--- config.mk ---
export PLATFORM = asap7
export DESIGN_NAME = usb_utmi_linestate_mon
export DESIGN_NICKNAME = d
export VERILOG_FILES = /design/src/rtl/usb_utmi_pkg.sv /design/src/rtl/usb_utmi_ls_filter.sv /design/src/rtl/usb_utmi_linestate_mon.sv
export SDC_FILE = /design/constraint.sdc
export NUM_CORES = 1
export LEC_CHECK = 0
export ABC_AREA = 1
export BUFFER_PORTS_ARGS = -buffer_cell BUFx2_ASAP7_75t_R
export CORE_MARGIN = 1
export CORE_UTILIZATION = 28
export CORNER = TC
export CTS_CLUSTER_SIZE = 20
export DETAILED_ROUTE_END_ITERATION = 10
export HOLD_SLACK_MARGIN = 3.0
export PLACE_DENSITY = 0.52
export REMOVE_ABC_BUFFERS = 1
export SYNTH_ARGS = -nofsm -noshare
export SYNTH_HDL_FRONTEND = slang
export SYNTH_HIERARCHICAL = 1
export SYNTH_MINIMUM_KEEP_SIZE = 0
export SYNTH_SLANG_ARGS = --single-unit
export TNS_END_PERCENT = 20
--- constraint.sdc ---
# times in ps, capacitances in fF
create_clock -name clk -period 440 [get_ports clk]
set_input_delay 88 -clock clk [delete_from_list [all_inputs] [get_ports clk]]
set_output_delay 88 -clock clk [all_outputs]
set_load 2 [all_outputs]
--- src/rtl/usb_utmi_pkg.sv ---
// Shared UTMI types and line-state monitor definitions used by the device core.
// Default timing constants assume a 60 MHz UTMI clock.
package usb_utmi_pkg;

   typedef enum logic [1:0] {
      UTM_LS_SE0 = 2'b00,
      UTM_LS_J   = 2'b01,
      UTM_LS_K   = 2'b10,
      UTM_LS_SE1 = 2'b11
   } utmi_line_state_t;

   typedef enum logic [1:0] {
      UTM_OM_NORMAL  = 2'b00,
      UTM_OM_NODRIVE = 2'b01,
      UTM_OM_DISABLE = 2'b10,
      UTM_OM_RSVD    = 2'b11
   } utmi_op_mode_t;

   // ST_RWAKE keeps its encoding even when remote wakeup is not built.
   typedef enum logic [2:0] {
      ST_ACTIVE    = 3'd0,
      ST_BUS_RESET = 3'd1,
      ST_SUSPEND   = 3'd2,
      ST_RESUME    = 3'd3,
      ST_RWAKE     = 3'd4
   } usb_lsmon_state_t;

   localparam int unsigned UTM_T_RESET       = 150;
   localparam int unsigned UTM_T_SUSPEND     = 180000;
   localparam int unsigned UTM_T_RESUME      = 60;
   localparam int unsigned UTM_T_RWAKE_IDLE  = 300000;
   localparam int unsigned UTM_T_RWAKE_DRIVE = 120000;

   // Bits needed to hold 0..max_val, never less than one.
   function automatic int unsigned cnt_width(input int unsigned max_val);
      return (max_val < 2) ? 1 : $clog2(max_val + 1);
   endfunction

   function automatic int unsigned max_u(input int unsigned a, input int unsigned b);
      return (a > b) ? a : b;
   endfunction

endpackage

--- src/rtl/usb_utmi_ls_filter.sv ---
// Debounce filter for UTMI LineState: registers the raw input once and only
// forwards a value after FILT_CYCLES consecutive identical samples.
module usb_utmi_ls_filter
   import usb_utmi_pkg::*;
#(
   parameter int unsigned FILT_CYCLES = 4
) (
   input  logic             clk,
   input  logic             rst,
   input  utmi_line_state_t line_state,
   output utmi_line_state_t ls_filt,
   output logic             ls_change
);

   localparam int unsigned   CntW   = cnt_width(FILT_CYCLES);
   localparam logic [CntW-1:0] CntMax = CntW'(FILT_CYCLES - 1);

   utmi_line_state_t  sample_q, sample_d;
   utmi_line_state_t  ls_filt_q, ls_filt_d;
   logic [CntW-1:0]   cnt_q, cnt_d;

   // cnt_q == k means the current sample has been seen k+1 times in a row.
   always_comb begin
      sample_d  = line_state;
      cnt_d     = cnt_q;
      ls_filt_d = ls_filt_q;
      if (line_state != sample_q) begin
         cnt_d = '0;
      end else if (cnt_q != CntMax) begin
         cnt_d = cnt_q + 1'b1;
      end
      if (cnt_q == CntMax) begin
         ls_filt_d = sample_q;
      end
   end

   always_ff @(posedge clk) begin
      if (rst) begin
         sample_q  <= UTM_LS_J;
         cnt_q     <= '0;
         ls_filt_q <= UTM_LS_J;
      end else begin
         sample_q  <= sample_d;
         cnt_q     <= cnt_d;
         ls_filt_q <= ls_filt_d;
      end
   end

   assign ls_filt   = ls_filt_q;
   assign ls_change = (ls_filt_d != ls_filt_q);

endmodule

--- src/rtl/usb_utmi_linestate_mon.sv ---
// UTMI line-state monitor: debounces LineState, times it and tracks bus reset,
// suspend and host resume. Define USB_UTMI_RWAKEUP_EN to add remote wakeup.
module usb_utmi_linestate_mon
   import usb_utmi_pkg::*;
#(
   parameter int unsigned FILT_CYCLES        = 4,
   parameter int unsigned RESET_CYCLES       = UTM_T_RESET,
   parameter int unsigned SUSPEND_CYCLES     = UTM_T_SUSPEND,
   parameter int unsigned RESUME_CYCLES      = UTM_T_RESUME
`ifdef USB_UTMI_RWAKEUP_EN
   ,
   parameter int unsigned RWAKE_IDLE_CYCLES  = UTM_T_RWAKE_IDLE,
   parameter int unsigned RWAKE_DRIVE_CYCLES = UTM_T_RWAKE_DRIVE
`endif
) (
   input  logic             clk,
   input  logic             rst,
   input  utmi_line_state_t line_state,
`ifdef USB_UTMI_RWAKEUP_EN
   input  logic             rwakeup_req,
   output utmi_op_mode_t    op_mode,
   output logic             tx_k,
`endif
   output utmi_line_state_t ls_filt,
   output logic             bus_reset,
   output logic             bus_reset_pulse,
   output logic             suspend,
   output logic             resume_pulse,
   output logic             se1_err,
   output usb_lsmon_state_t mon_state
);

   localparam int unsigned     DurW      = cnt_width(SUSPEND_CYCLES);
   localparam logic [DurW-1:0] DurMax    = DurW'(SUSPEND_CYCLES);
   localparam logic [DurW-1:0] HitReset  = DurW'(RESET_CYCLES - 1);
   localparam logic [DurW-1:0] HitSusp   = DurW'(SUSPEND_CYCLES - 1);
   localparam logic [DurW-1:0] HitResume = DurW'(RESUME_CYCLES - 1);

   logic             ls_change;
   usb_lsmon_state_t state_q, state_d;
   logic [DurW-1:0]  dur_q, dur_d;
   logic             bus_reset_q, bus_reset_d;
   logic             bus_reset_pulse_q, bus_reset_pulse_d;
   logic             suspend_q, suspend_d;
   logic             resume_pulse_q, resume_pulse_d;
   logic             se1_err_q, se1_err_d;
   logic             se0_hit, j_hit, k_hit;
   logic             rw_go, rw_done;

   usb_utmi_ls_filter #(
      .FILT_CYCLES(FILT_CYCLES)
   ) u_filter (
      .clk       (clk),
      .rst       (rst),
      .line_state(line_state),
      .ls_filt   (ls_filt),
      .ls_change (ls_change)
   );

`ifdef USB_UTMI_RWAKEUP_EN
   // One counter serves both phases: idle time in suspend, drive time in wakeup.
   localparam int unsigned    RwMax  = max_u(RWAKE_IDLE_CYCLES, RWAKE_DRIVE_CYCLES);
   localparam int unsigned    RwW    = cnt_width(RwMax);
   localparam logic [RwW-1:0] RwSat  = RwW'(RwMax);
   localparam logic [RwW-1:0] RwIdle = RwW'(RWAKE_IDLE_CYCLES);
   localparam logic [RwW-1:0] RwDone = RwW'(RWAKE_DRIVE_CYCLES - 1);

   logic [RwW-1:0] rw_cnt_q, rw_cnt_d;
   utmi_op_mode_t  op_mode_q, op_mode_d;
   logic           tx_k_q, tx_k_d;

   always_comb begin
      rw_go   = (state_q == ST_SUSPEND) && rwakeup_req && (rw_cnt_q >= RwIdle);
      rw_done = (state_q == ST_RWAKE) && (rw_cnt_q == RwDone);
   end

   always_comb begin
      rw_cnt_d = rw_cnt_q;
      if ((state_d != state_q) || !((state_q == ST_SUSPEND) || (state_q == ST_RWAKE))) begin
         rw_cnt_d = '0;
      end else if (rw_cnt_q != RwSat) begin
         rw_cnt_d = rw_cnt_q + 1'b1;
      end
      op_mode_d = (state_d == ST_RWAKE) ? UTM_OM_DISABLE : UTM_OM_NORMAL;
      tx_k_d    = (state_d == ST_RWAKE);
   end

   always_ff @(posedge clk) begin
      if (rst) begin
         rw_cnt_q  <= '0;
         op_mode_q <= UTM_OM_NORMAL;
         tx_k_q    <= 1'b0;
      end else begin
         rw_cnt_q  <= rw_cnt_d;
         op_mode_q <= op_mode_d;
         tx_k_q    <= tx_k_d;
      end
   end

   assign op_mode = op_mode_q;
   assign tx_k    = tx_k_q;
`else
   assign rw_go   = 1'b0;
   assign rw_done = 1'b0;
`endif

   always_comb begin
      dur_d = dur_q;
      if (ls_change) begin
         dur_d = '0;
      end else if (dur_q != DurMax) begin
         dur_d = dur_q + 1'b1;
      end

      // A hit fires in the N-th cycle of the state; the move lands one cycle later.
      se0_hit = (ls_filt == UTM_LS_SE0) && (dur_q == HitReset);
      j_hit   = (ls_filt == UTM_LS_J)   && (dur_q == HitSusp);
      k_hit   = (ls_filt == UTM_LS_K)   && (dur_q == HitResume);

      state_d = state_q;
      case (state_q)
         ST_ACTIVE: begin
            if (se0_hit) begin
               state_d = ST_BUS_RESET;
            end else if (j_hit) begin
               state_d = ST_SUSPEND;
            end
         end
         ST_BUS_RESET: begin
            if (ls_filt != UTM_LS_SE0) begin
               state_d = ST_ACTIVE;
            end
         end
         ST_SUSPEND: begin
            if (se0_hit) begin
               state_d = ST_BUS_RESET;
            end else if (k_hit) begin
               state_d = ST_RESUME;
            end else if (rw_go) begin
               state_d = ST_RWAKE;
            end
         end
         ST_RESUME: begin
            if (ls_filt != UTM_LS_K) begin
               state_d = ST_ACTIVE;
            end
         end
         ST_RWAKE: begin
            if (rw_done) begin
               state_d = ST_RESUME;
            end
         end
         default: state_d = ST_ACTIVE;
      endcase

      bus_reset_d       = (state_d == ST_BUS_RESET);
      bus_reset_pulse_d = (state_d == ST_BUS_RESET) && (state_q != ST_BUS_RESET);
      suspend_d         = (state_d == ST_SUSPEND);
      resume_pulse_d    = (state_q == ST_SUSPEND) && (state_d == ST_RESUME);
      // dur is zero only in the first cycle of a new filtered value.
      se1_err_d         = (ls_filt == UTM_LS_SE1) && (dur_q == '0);
   end

   always_ff @(posedge clk) begin
      if (rst) begin
         state_q           <= ST_ACTIVE;
         dur_q             <= '0;
         bus_reset_q       <= 1'b0;
         bus_reset_pulse_q <= 1'b0;
         suspend_q         <= 1'b0;
         resume_pulse_q    <= 1'b0;
         se1_err_q         <= 1'b0;
      end else begin
         state_q           <= state_d;
         dur_q             <= dur_d;
         bus_reset_q       <= bus_reset_d;
         bus_reset_pulse_q <= bus_reset_pulse_d;
         suspend_q         <= suspend_d;
         resume_pulse_q    <= resume_pulse_d;
         se1_err_q         <= se1_err_d;
      end
   end

   assign bus_reset       = bus_reset_q;
   assign bus_reset_pulse = bus_reset_pulse_q;
   assign suspend         = suspend_q;
   assign resume_pulse    = resume_pulse_q;
   assign se1_err         = se1_err_q;
   assign mon_state       = state_q;

endmodule

### After elaboration in Yosys (flattened, before gate mapping)

Cells that the tools add are included.

* register bits after elaboration: 33
* input bits: 4
* output and inout port bits: 10
* word-level logic and storage cells: 52

* $add $sub $neg: 2
* eq/ne operators: 20
* mux-type cells: 8
* reduce and logical (&&, ||, !) cells: 12

Operator list (number)
* adder 18 x 1 -> 18 bit (second input constant): 1
* equality test 18 bit (second input constant): 1
* equality test 18 x 6 -> 1 bit (second input constant): 1
* equality test 18 x 8 -> 1 bit (second input constant): 1
* zero test 18 bit: 1
* two-way mux 3 bit: 6
* != test 18 bit (second input constant): 1
* equality test 3 x 2 -> 1 bit (second input constant): 5
* case mux 3 bit (5 select lines): 1
* equality test 3 x 1 -> 1 bit (second input constant): 2
* logical AND 1 bit: 6
* equality test 2 bit (second input constant): 2
* != test 2 bit: 2
* OR reduction 2 bit: 2
* adder 3 x 1 -> 3 bit (second input constant): 1
* equality test 3 bit (second input constant): 1
* zero test 3 bit: 1
* != test 3 x 1 -> 1 bit (second input constant): 1
* != test 3 x 2 -> 1 bit (second input constant): 1
* equality test 2 x 1 -> 1 bit (second input constant): 1
* zero test 2 bit: 1
* two-way mux 2 bit: 1
* != test 2 bit (second input constant): 1
* nonzero test 2 bit: 1

### Depth between registers and ports, before layout

Gate-level depths: netlist of the first run.

* depth after elaboration: 7
* mapped depth: 9
* gate-level depth less buffers: 9

### Hierarchy

Netlist of the first run, hierarchy kept.

By module, submodules not included
* usb_utmi_linestate_mon: times used 1, cells an instance 174, area each 20.660 µm², seq. area each 7.582 µm²
* usb_utmi_ls_filter: times used 1, cells an instance 39, area each 5.147 µm², seq. area each 2.041 µm²

### Worst setup path after synthesis of the first run

OpenSTA, ideal clock, no wires.

* path kind: register to register
* start point: register u_filter.cnt_q[0]
* end point: register dur_q[5]
* data arrival time: 255.7 ps
* setup slack: 163.2 ps
* stages on the path, launching flop included: 10
* path buffers: 0
* clock period less this slack: 276.8 ps
* path through: DFFHQNx1 > NOR2x2 > NAND2x2 > OAI21x1 > NAND2x1 > NAND2x1 > NOR2x1 > INVx1 > AO21x1 > AOI21x1

* cells in the longest elaborated chain, start to end: 4

Ends and longest elaborated chain
* start: declaration: RTL line usb_utmi_ls_filter.sv:20 `logic [CntW-1:0] cnt_q, cnt_d;`
* start signal: assignment: RTL line usb_utmi_ls_filter.sv:44 `cnt_q <= cnt_d;`
* equality test 3 x 2 -> 1 bit: RTL line usb_utmi_ls_filter.sv:32 `if (cnt_q == CntMax) begin`
* two-way mux 2 bit: RTL line usb_utmi_ls_filter.sv:32
* != test 2 bit: RTL line usb_utmi_ls_filter.sv:50 `assign ls_change = (ls_filt_d != ls_filt_q);`
* named net ls_change: RTL line usb_utmi_linestate_mon.sv:39 `logic ls_change;`
* OR reduction 2 bit (no line)
* end signal: assignment: RTL line usb_utmi_linestate_mon.sv:175 `dur_q <= dur_d;`
* end: declaration: RTL line usb_utmi_linestate_mon.sv:41 `logic [DurW-1:0] dur_q, dur_d;`

The timed path passes the listed nets, and every way through them passes these cells.
A chain may end at the register's enable or synchronous reset.

### Worst setup path in the final report of the first run

Same ends and word-level chain as after synthesis.

==> metrics.txt, run 1 <==
status complete, no violations; Post-CTS Setup Repair Bufs 0; fin crit share a little over two thirds; Post-Synthesis Cells between 200 and 250; CTS Buf Count 5; Data required, critical path between 400 and 500 ps; Reg-to-Reg Start u_filter/cnt_q[0]; final RePlAce weighted congestion around 0.51; via-per-instance ratio around 5.4; CP max FO 14; Startpoint Class flip-flop; row cnt 35; worst r2r path cells 10; hold_buf cts 0; Pwr Density 5560 nW/um^2; Clk Latency, worst-skew pair between 50 and 60 ps; nets 236; LEAKAGE 0.0255 uW; Yosys cell types 26; H-tree level count 2; Final setup violation count 0; Mean Syn Cell Area between 0.1 and 0.15 sq um; worst hold path cell count 2; CTS tree done; first-pass GRT wire length 681 um; Synth Register Bits 33; Die Span Y about 12 um; post-route minimum period 307 ps; most frequent cells in the layout 33 x INVx1, 33 x DFFHQNx1, 28 x NOR2x1, 22 x NAND2x1, 19 x BUFx2; Setup Skew 6.26 ps; diode count 0; Setup CP Type flip-flop to flip-flop; DIE AREA between 100 and 150 sq um; dpl hpwl approximately 320 um; Fin. Hold Viols 0; HP Class input pin to flip-flop; Crit path top cell by count NAND2x1; Max IR drop VDD ~0.0013 V; setup TNS 0 ps; vias in the first global route 1567; top-level I/O count 14; Iter 0 DRT Violations 10; CP Data Arrival Time 345 ps; Cells after DPL approximately 300; RSZ-0062 raised after global routing false; grt ovf 0; Layout area overhead 14.3%; PostCTS Resize Cnt 0; DR DRC count 0; non-filler cells, final just over 300; ANT nets after route 0; Rel. slew slack between 70% and 80%; CP Capture Type flip-flop; Vias 1628; 1st-pass router iterations 3; Worst Setup SP u_filter/cnt_q[0]; final WL approximately 410 um; CTS sink cnt 33; Initial Util approximately 29%; Max Cap Viol 0; Fmax achieved approximately 3300 MHz; total global-route track usage 3.90%; I/O Buffers 13; max-slew violations 0; worst-case clock buffer depth 2; worst hold start rst; die width 11.6 um; share of post-route cells with drive strength above 1 around a quarter; Yosys Warn Count 33; Reg clk slew, reported paths approximately 35 ps; routed len/inst 1.34 um; max incr delay on CP approximately 77 ps; root buffer cell BUFx2; CP max-delay cell DFFHQNx1; pin count of the biggest net entering global routing 15; CORE AREA around 90 sq um; cell area after synthesis 25.8 sq um; sequential fraction of the synthesis area between 30 and 40%; worst-path cell chain NOR2x2 > NAND2x2 > OAI21x1 > NAND2x1 > NAND2x1 > NOR2x1 > BUFx3 > INVx1 > AO21x1 > AOI21x1; worst-margin pin slew approximately 84 ps
worst paths after layout:
path,endpoint,slack (ps)
hold reg to reg,dur_q[9],57
hold / removal,u_filter/ls_filt[1],49
setup reg to reg,dur_q[5],133
setup / recovery,dur_q[5],133
routing by layer:
| layer | GRT usage [%] | wire [um] | vias up |
|---|---|---|---|
| M7 | 0 | 0 | - |
| M6 | 0 | 0 | 0 |
| M5 | 1.25 | 10 | 0 |
| M4 | 1.60 | 23 | 13 |
| M3 | 7.45 | 188 | 39 |
| M2 | 8.79 | 183 | 859 |
| M1 | - | - | 717 |
cell usage after synthesis:
library cell	count	area, sq um
AND2x2	13	1.14
AND3x1	17	1.49
AND3x2	1	0.102
AND4x1	5	0.510
AND5x1	2	0.233
AO21x1	11	0.962
AOI211x1	1	0.175
AOI21x1	9	1.05
BUFx2	1	0.0729
BUFx6f	1	0.146
DFFHQNx1	33	9.62
INVx1	33	1.44
INVx2	2	0.117
NAND2x1	22	1.92
NAND2x2	5	0.729
NAND3x1	4	0.642
NOR2x1	28	2.45
NOR2x2	4	0.583
NOR3x1	1	0.160
OA21x2	3	0.306
OAI21x1	10	1.17
OR2x2	2	0.175
OR3x1	1	0.0875
OR3x2	1	0.102
OR4x1	1	0.102
XNOR2x2	2	0.321
per-stage QoR:
| stage | hold slack (ps) | total power (uW) | utilization, % | worst slack (ps) | instance area [sq um] |
|---|---|---|---|---|---|
| 2_1_floorplan | 56.1 | 103 | - | 132 | 25.6 |
| 3_3_place_gp | 59.0 | 105 | 31.7 | 138 | 28.7 |
| 3_5_place_dp | 58.8 | 105 | 31.7 | 133 | 28.7 |
| 4_1_cts | 48.3 | 166 | 32.7 | 131 | 29.5 |
| 5_1_grt | 48.0 | 168 | 32.7 | 119 | 29.5 |
| 6_report | 49.2 | 164 | 32.7 | 133 | 29.5 |
critical path, delay by kind of cell, from the launching register on:
kind                   cells  cell delay [ps]
AO/OA/AOI/OAI              3               58
flip-flops                 1               77
AND/OR/NAND/NOR            5               95
buffers and inverters      2               61
logic make-up (layout without fill, tap and decap cells):
logic type	count (synthesis)	in the layout	share of synthesized area (%)
AOI/OAI and AO/OA	34	34	14.2
and+or+nand+nor	107	107	40.4
DFF	33	33	37.3
buffers and inverters	37	57	6.89
xor gates and xnor gates	2	2	1.24
power breakdown:
part / internal [uW] / total [uW] / switching, uW
clock network: 32.7 / 63.6 / 30.8
logic: 4.25 / 9.40 / 5.13
registers: 89.3 / 91.2 / 1.95
total: 126 / 164 / 37.9
registers in the layout (all words and copies together), names as in the netlist, 2 cells and up:
register and cells:
mon_state 3, u_filter/ls_filt 2, u_filter/sample_q 2, u_filter/cnt_q 3, dur_q 18
cell type report:
class | count | area [sq um]
Clock buffer | 8 | 0.846
Fill cell | 436 | 60.8
Inverter | 35 | 1.56
Multi-Input combinational cell | 143 | 14.4
Sequential cell | 33 | 9.62
Tap cell | 70 | 2.04
Timing Repair Buffer | 14 | 1.04
(Power assumes the default switching activity.)
==> run 2, diff against run 1 <==
--- a/config.mk
+++ b/config.mk
@@ -5,7 +5,7 @@
 export SDC_FILE = /design/constraint.sdc
 export NUM_CORES = 1
 export LEC_CHECK = 0
-export ABC_AREA = 1
+export ABC_AREA = 0
 export BUFFER_PORTS_ARGS = -buffer_cell BUFx2_ASAP7_75t_R
 export CORE_MARGIN = 1
 export CORE_UTILIZATION = 28
@@ -13,7 +13,7 @@
 export CTS_CLUSTER_SIZE = 20
 export DETAILED_ROUTE_END_ITERATION = 10
 export HOLD_SLACK_MARGIN = 3.0
-export PLACE_DENSITY = 0.52
+export PLACE_DENSITY = 0.54
 export REMOVE_ABC_BUFFERS = 1
 export SYNTH_ARGS = -nofsm -noshare
 export SYNTH_HDL_FRONTEND = slang
==> constraint.sdc (replaced) <==
# times in ps, capacitances in fF
create_clock -name clk -period 270 [get_ports clk]
set_input_delay 54 -clock clk [delete_from_list [all_inputs] [get_ports clk]]
set_output_delay 54 -clock clk [all_outputs]
set_load 2 [all_outputs]
==> run 2 against run 1 <==
The run now ends with negative setup slack unresolved. Clock-buffer cell count stayed put. Clock power is 120% higher. Routed wire length is 1.2% lower. Global-route usage is 0.33 points higher. Die area is 6.6% lower. Register-to-register slack worse by 150 ps. Sequential share of layout area is 1.4 points lower. Non-clock buffer count is 37 higher. Synthesized cell count is 15% lower. Area after synthesis is 8.0% lower. Core utilization is 5.0 points higher. Clock skew is 1.1 ps lower. Largest cell class unchanged. Highest routed layer unchanged.
==> metrics.txt, run 2 <==
status complete, but fails checks; failing checks negative setup slack; worst setup path endpoint bus_reset; Reg clk slew, reported paths 34 ps (about the same); max-slew violations 0 (unchanged); Post-Synthesis Cells 180 (-15%); final RePlAce weighted congestion 0.553 (+8.0%); worst hold path cell count 2 (unchanged); most instantiated library cell after synthesis DFFHQNx1; ANT nets after route 0 (unchanged); top-level I/O count 14 (unchanged); hold_buf cts 0 (unchanged); Setup Skew 5.20 ps (-1.07 ps); Rel. slew slack 83.0% (+9.2 points); Synth Flop Type DFFHQNx1; flop2flop setup slack -14 ps (-146 ps); Initial Util 29.0% (+0.47 points); post-synth top area share 40.5% (+3.2 points); most frequent cells in the layout 34 x BUFx3, 33 x DFFHQNx1, 22 x INVx1, 18 x BUFx2, 17 x NAND2x1; cell area after synthesis 23.8 sq um (-8.0%); compound-gate portion of the synthesized area 10.4% (-3.8 points); routed len/inst 1.33 um (-0.25%); fin crit share 105% (+35 points); pin count of the biggest net entering global routing 14 (-1); max FFs per register 18 (unchanged); Max IR drop VDD 0.00325 V (+140%); Most flops, register dur_q; Final Util 37.7% (+5.0 points); CP max-delay cell DFFHQNx1; Yosys cell types 30 (+15%); Clk Latency, worst-skew pair 54 ps (about the same); DR DRC count 0 (unchanged); via-per-instance ratio 5.56 (+3.5%); CORE AREA 81.8 sq um (-9.4%); Post-synth ARST share 0% (unchanged); Worst path depth 6 (-4); Worst Setup SP dur_q[3]; Pwr Density 9870 nW/um^2 (+77%); row cnt 33 (-5.7%); DR WL M4 21 um (-8.7%); nets 237 (+0.42%); CTS tree done; cell area after layout 30.9 sq um (+4.5%); diode count 0 (unchanged); Synth area leader DFFHQNx1; post-synthesis xor/xnor area fraction 6.20% (+5.0 points); post-route minimum period 284 ps (-23.8 ps); sequential cell area 9.62 sq um (unchanged); r2r endpoint bus_reset; CTS Buf Count 5 (unchanged); non-filler cells, final 300 (-0.99%); grt ovf 0 (unchanged); Setup CP Type flip-flop to flip-flop; Hold WS 16.9 ps (-32.3 ps); DIE AREA 126 sq um (-6.6%); Mean Syn Cell Area 0.132 sq um (+8.9%); filler cell count 415 (-4.8%); 1st-pass router iterations 3 (unchanged); CP Data Arrival Time 334 ps (-11 ps); Buf/Inv on CP 1 (-1); M3 wire len 187 um (-0.53%); worst-path cell chain BUFx3 > OR4x2 > OR2x2 > OR5x1 > OA211x2 > OA211x2; worst-margin pin slew 54.5 ps (-29.3 ps); sequential fraction of the synthesis area 40.5% (+3.2 points); Iter 0 DRT Violations 41 (+31); Reg-to-Reg Start dur_q[3]; Startpoint Class flip-flop; RSZ-0062 raised after global routing true; CTS sink cnt 33 (unchanged); Fin. Hold Viols 0 (unchanged); Synth area leaders DFFHQNx1 41%, NAND2x1 6.3%, AND3x1 5.9%; final WL 400 um (-1.2%); largest family of logic cells by synthesized area simple AND/OR/NAND/NOR gates; max incr delay on CP 59 ps (-18 ps); Max Cap Viol 0 (unchanged); Crit path top cell by count OA211x2; LEAKAGE 0.0335 uW (+31%); CP Capture Type flip-flop; I/O Buffers 13 (unchanged); Vias 1669 (+2.5%); vias in the first global route 1684 (+7.5%); Cells after DPL 291 (-1.4%); H-tree level count 2 (unchanged); CP max FO 3 (-11); share of post-route cells with drive strength above 1 41.9% (+18 points); Synth Register Bits 33 (unchanged); Layout area overhead 29.9%; leading cell type in the layout, fill and taps excluded BUFx3; worst-case clock buffer depth 2 (unchanged); total global-route track usage 4.23% (+0.33 points); worst r2r path cells 6 (-4); Die Span Y 11.2 um (-3.4%); HP Class input pin to flip-flop; Final setup violation count 7 (+7); setup ws final -13.6 ps (-146 ps); Data required, critical path 320 ps (-157 ps); multi-input logic area 12.4 sq um (-14%); root buffer cell BUFx2; Fmax achieved 3530 MHz (+8.4%); Top Family by Delay on Critical Path simple AND/OR/NAND/NOR gates; top cells by count, synth 33 x DFFHQNx1, 22 x INVx1, 17 x NAND2x1; post-synthesis adder-cell area fraction 0% (unchanged); wire length on M2 178 um (-2.7%); Simple-Gate Fraction of Synth Area 35.7% (-4.7 points); Post-DP Area 29.6 sq um (+3.1%); setup TNS -51.8 ps (-51.8 ps); die width 11.2 um (-3.4%); first-pass GRT wire length 683 um (+0.29%); dpl hpwl 321 um (-0.50%); Yosys Warn Count 33 (unchanged)
## run 2: cell count changes after synthesis, sizes merged, moves of 7 or more
cell | previous run | this run
AO21 | 11 | 4
AOI21 | 9 | 1
INV | 35 | 23
NAND2 | 27 | 17
NOR2 | 32 | 4
OA211 | 0 | 7
OR4 | 1 | 14
XOR2 | 0 | 8
## run 2: cell families after synthesis
group                  count (synthesis)
buffers and inverters                 28
AND/OR/NAND/NOR                       88
XOR/XNOR                               9
AO/OA/AOI/OAI                         22
flip-flops                            33
## run 2: where the power goes
group	internal (uW)	switching (uW)	leakage, uW	total (uW)
Combinational	10.4	9.18	0.0246	19.6
Clock	86.2	51.4	0.00167	138
Sequential	146	1.48	0.00725	147
## run 2: final cells by class
class / instances / area share [%]
sequential: 33 / 31.2
timing repair buffer: 51 / 14.6
clock buffer: 8 / 3.92
tap: 66 / 6.24
inverter: 23 / 3.83
multi-input combinational: 119 / 40.2
## run 2: how the worst min path moves through the flow
stage / endpoint / slack, ps / startpoint
4_1_cts: u_filter/ls_filt[1] / 16 / rst
2_1_floorplan: u_filter/ls_filt[1] / 49 / rst
5_1_grt: u_filter/sample_q[1] / 14 / line_state[1]
6_report: u_filter/ls_filt[1] / 17 / rst
3_5_place_dp: dur_q[9] / 73 / dur_q[9]
3_3_place_gp: dur_q[9] / 73 / dur_q[9]
## run 2: what timing repair did
| item | CTS | global route |
|---|---|---|
| pin swaps | 8 | 4 |
| resized for setup | 0 | 0 |
| setup endpoints to repair | 8 | 11 |
| hold endpoints to repair | 0 | 0 |
| setup buffers | 0 | 1 |
## run 2: stage by stage
step	setup slack [ps]	total power, uW
2_1_floorplan	-43.6	166
3_3_place_gp	-11.7	173
3_5_place_dp	-12.5	173
4_1_cts	-15.0	306
5_1_grt	-18.2	312
6_report	-13.6	304
## run 2: per-layer routing
layer | track usage, % | up-vias | part of all wire (%)
M7 | 0 | - | 0
M2 | 9.17 | 870 | 45
M5 | 1.61 | 0 | 3.3
M4 | 1.65 | 14 | 5.3
M1 | - | 728 | -
M6 | 0 | 0 | 0
M3 | 8.25 | 57 | 47
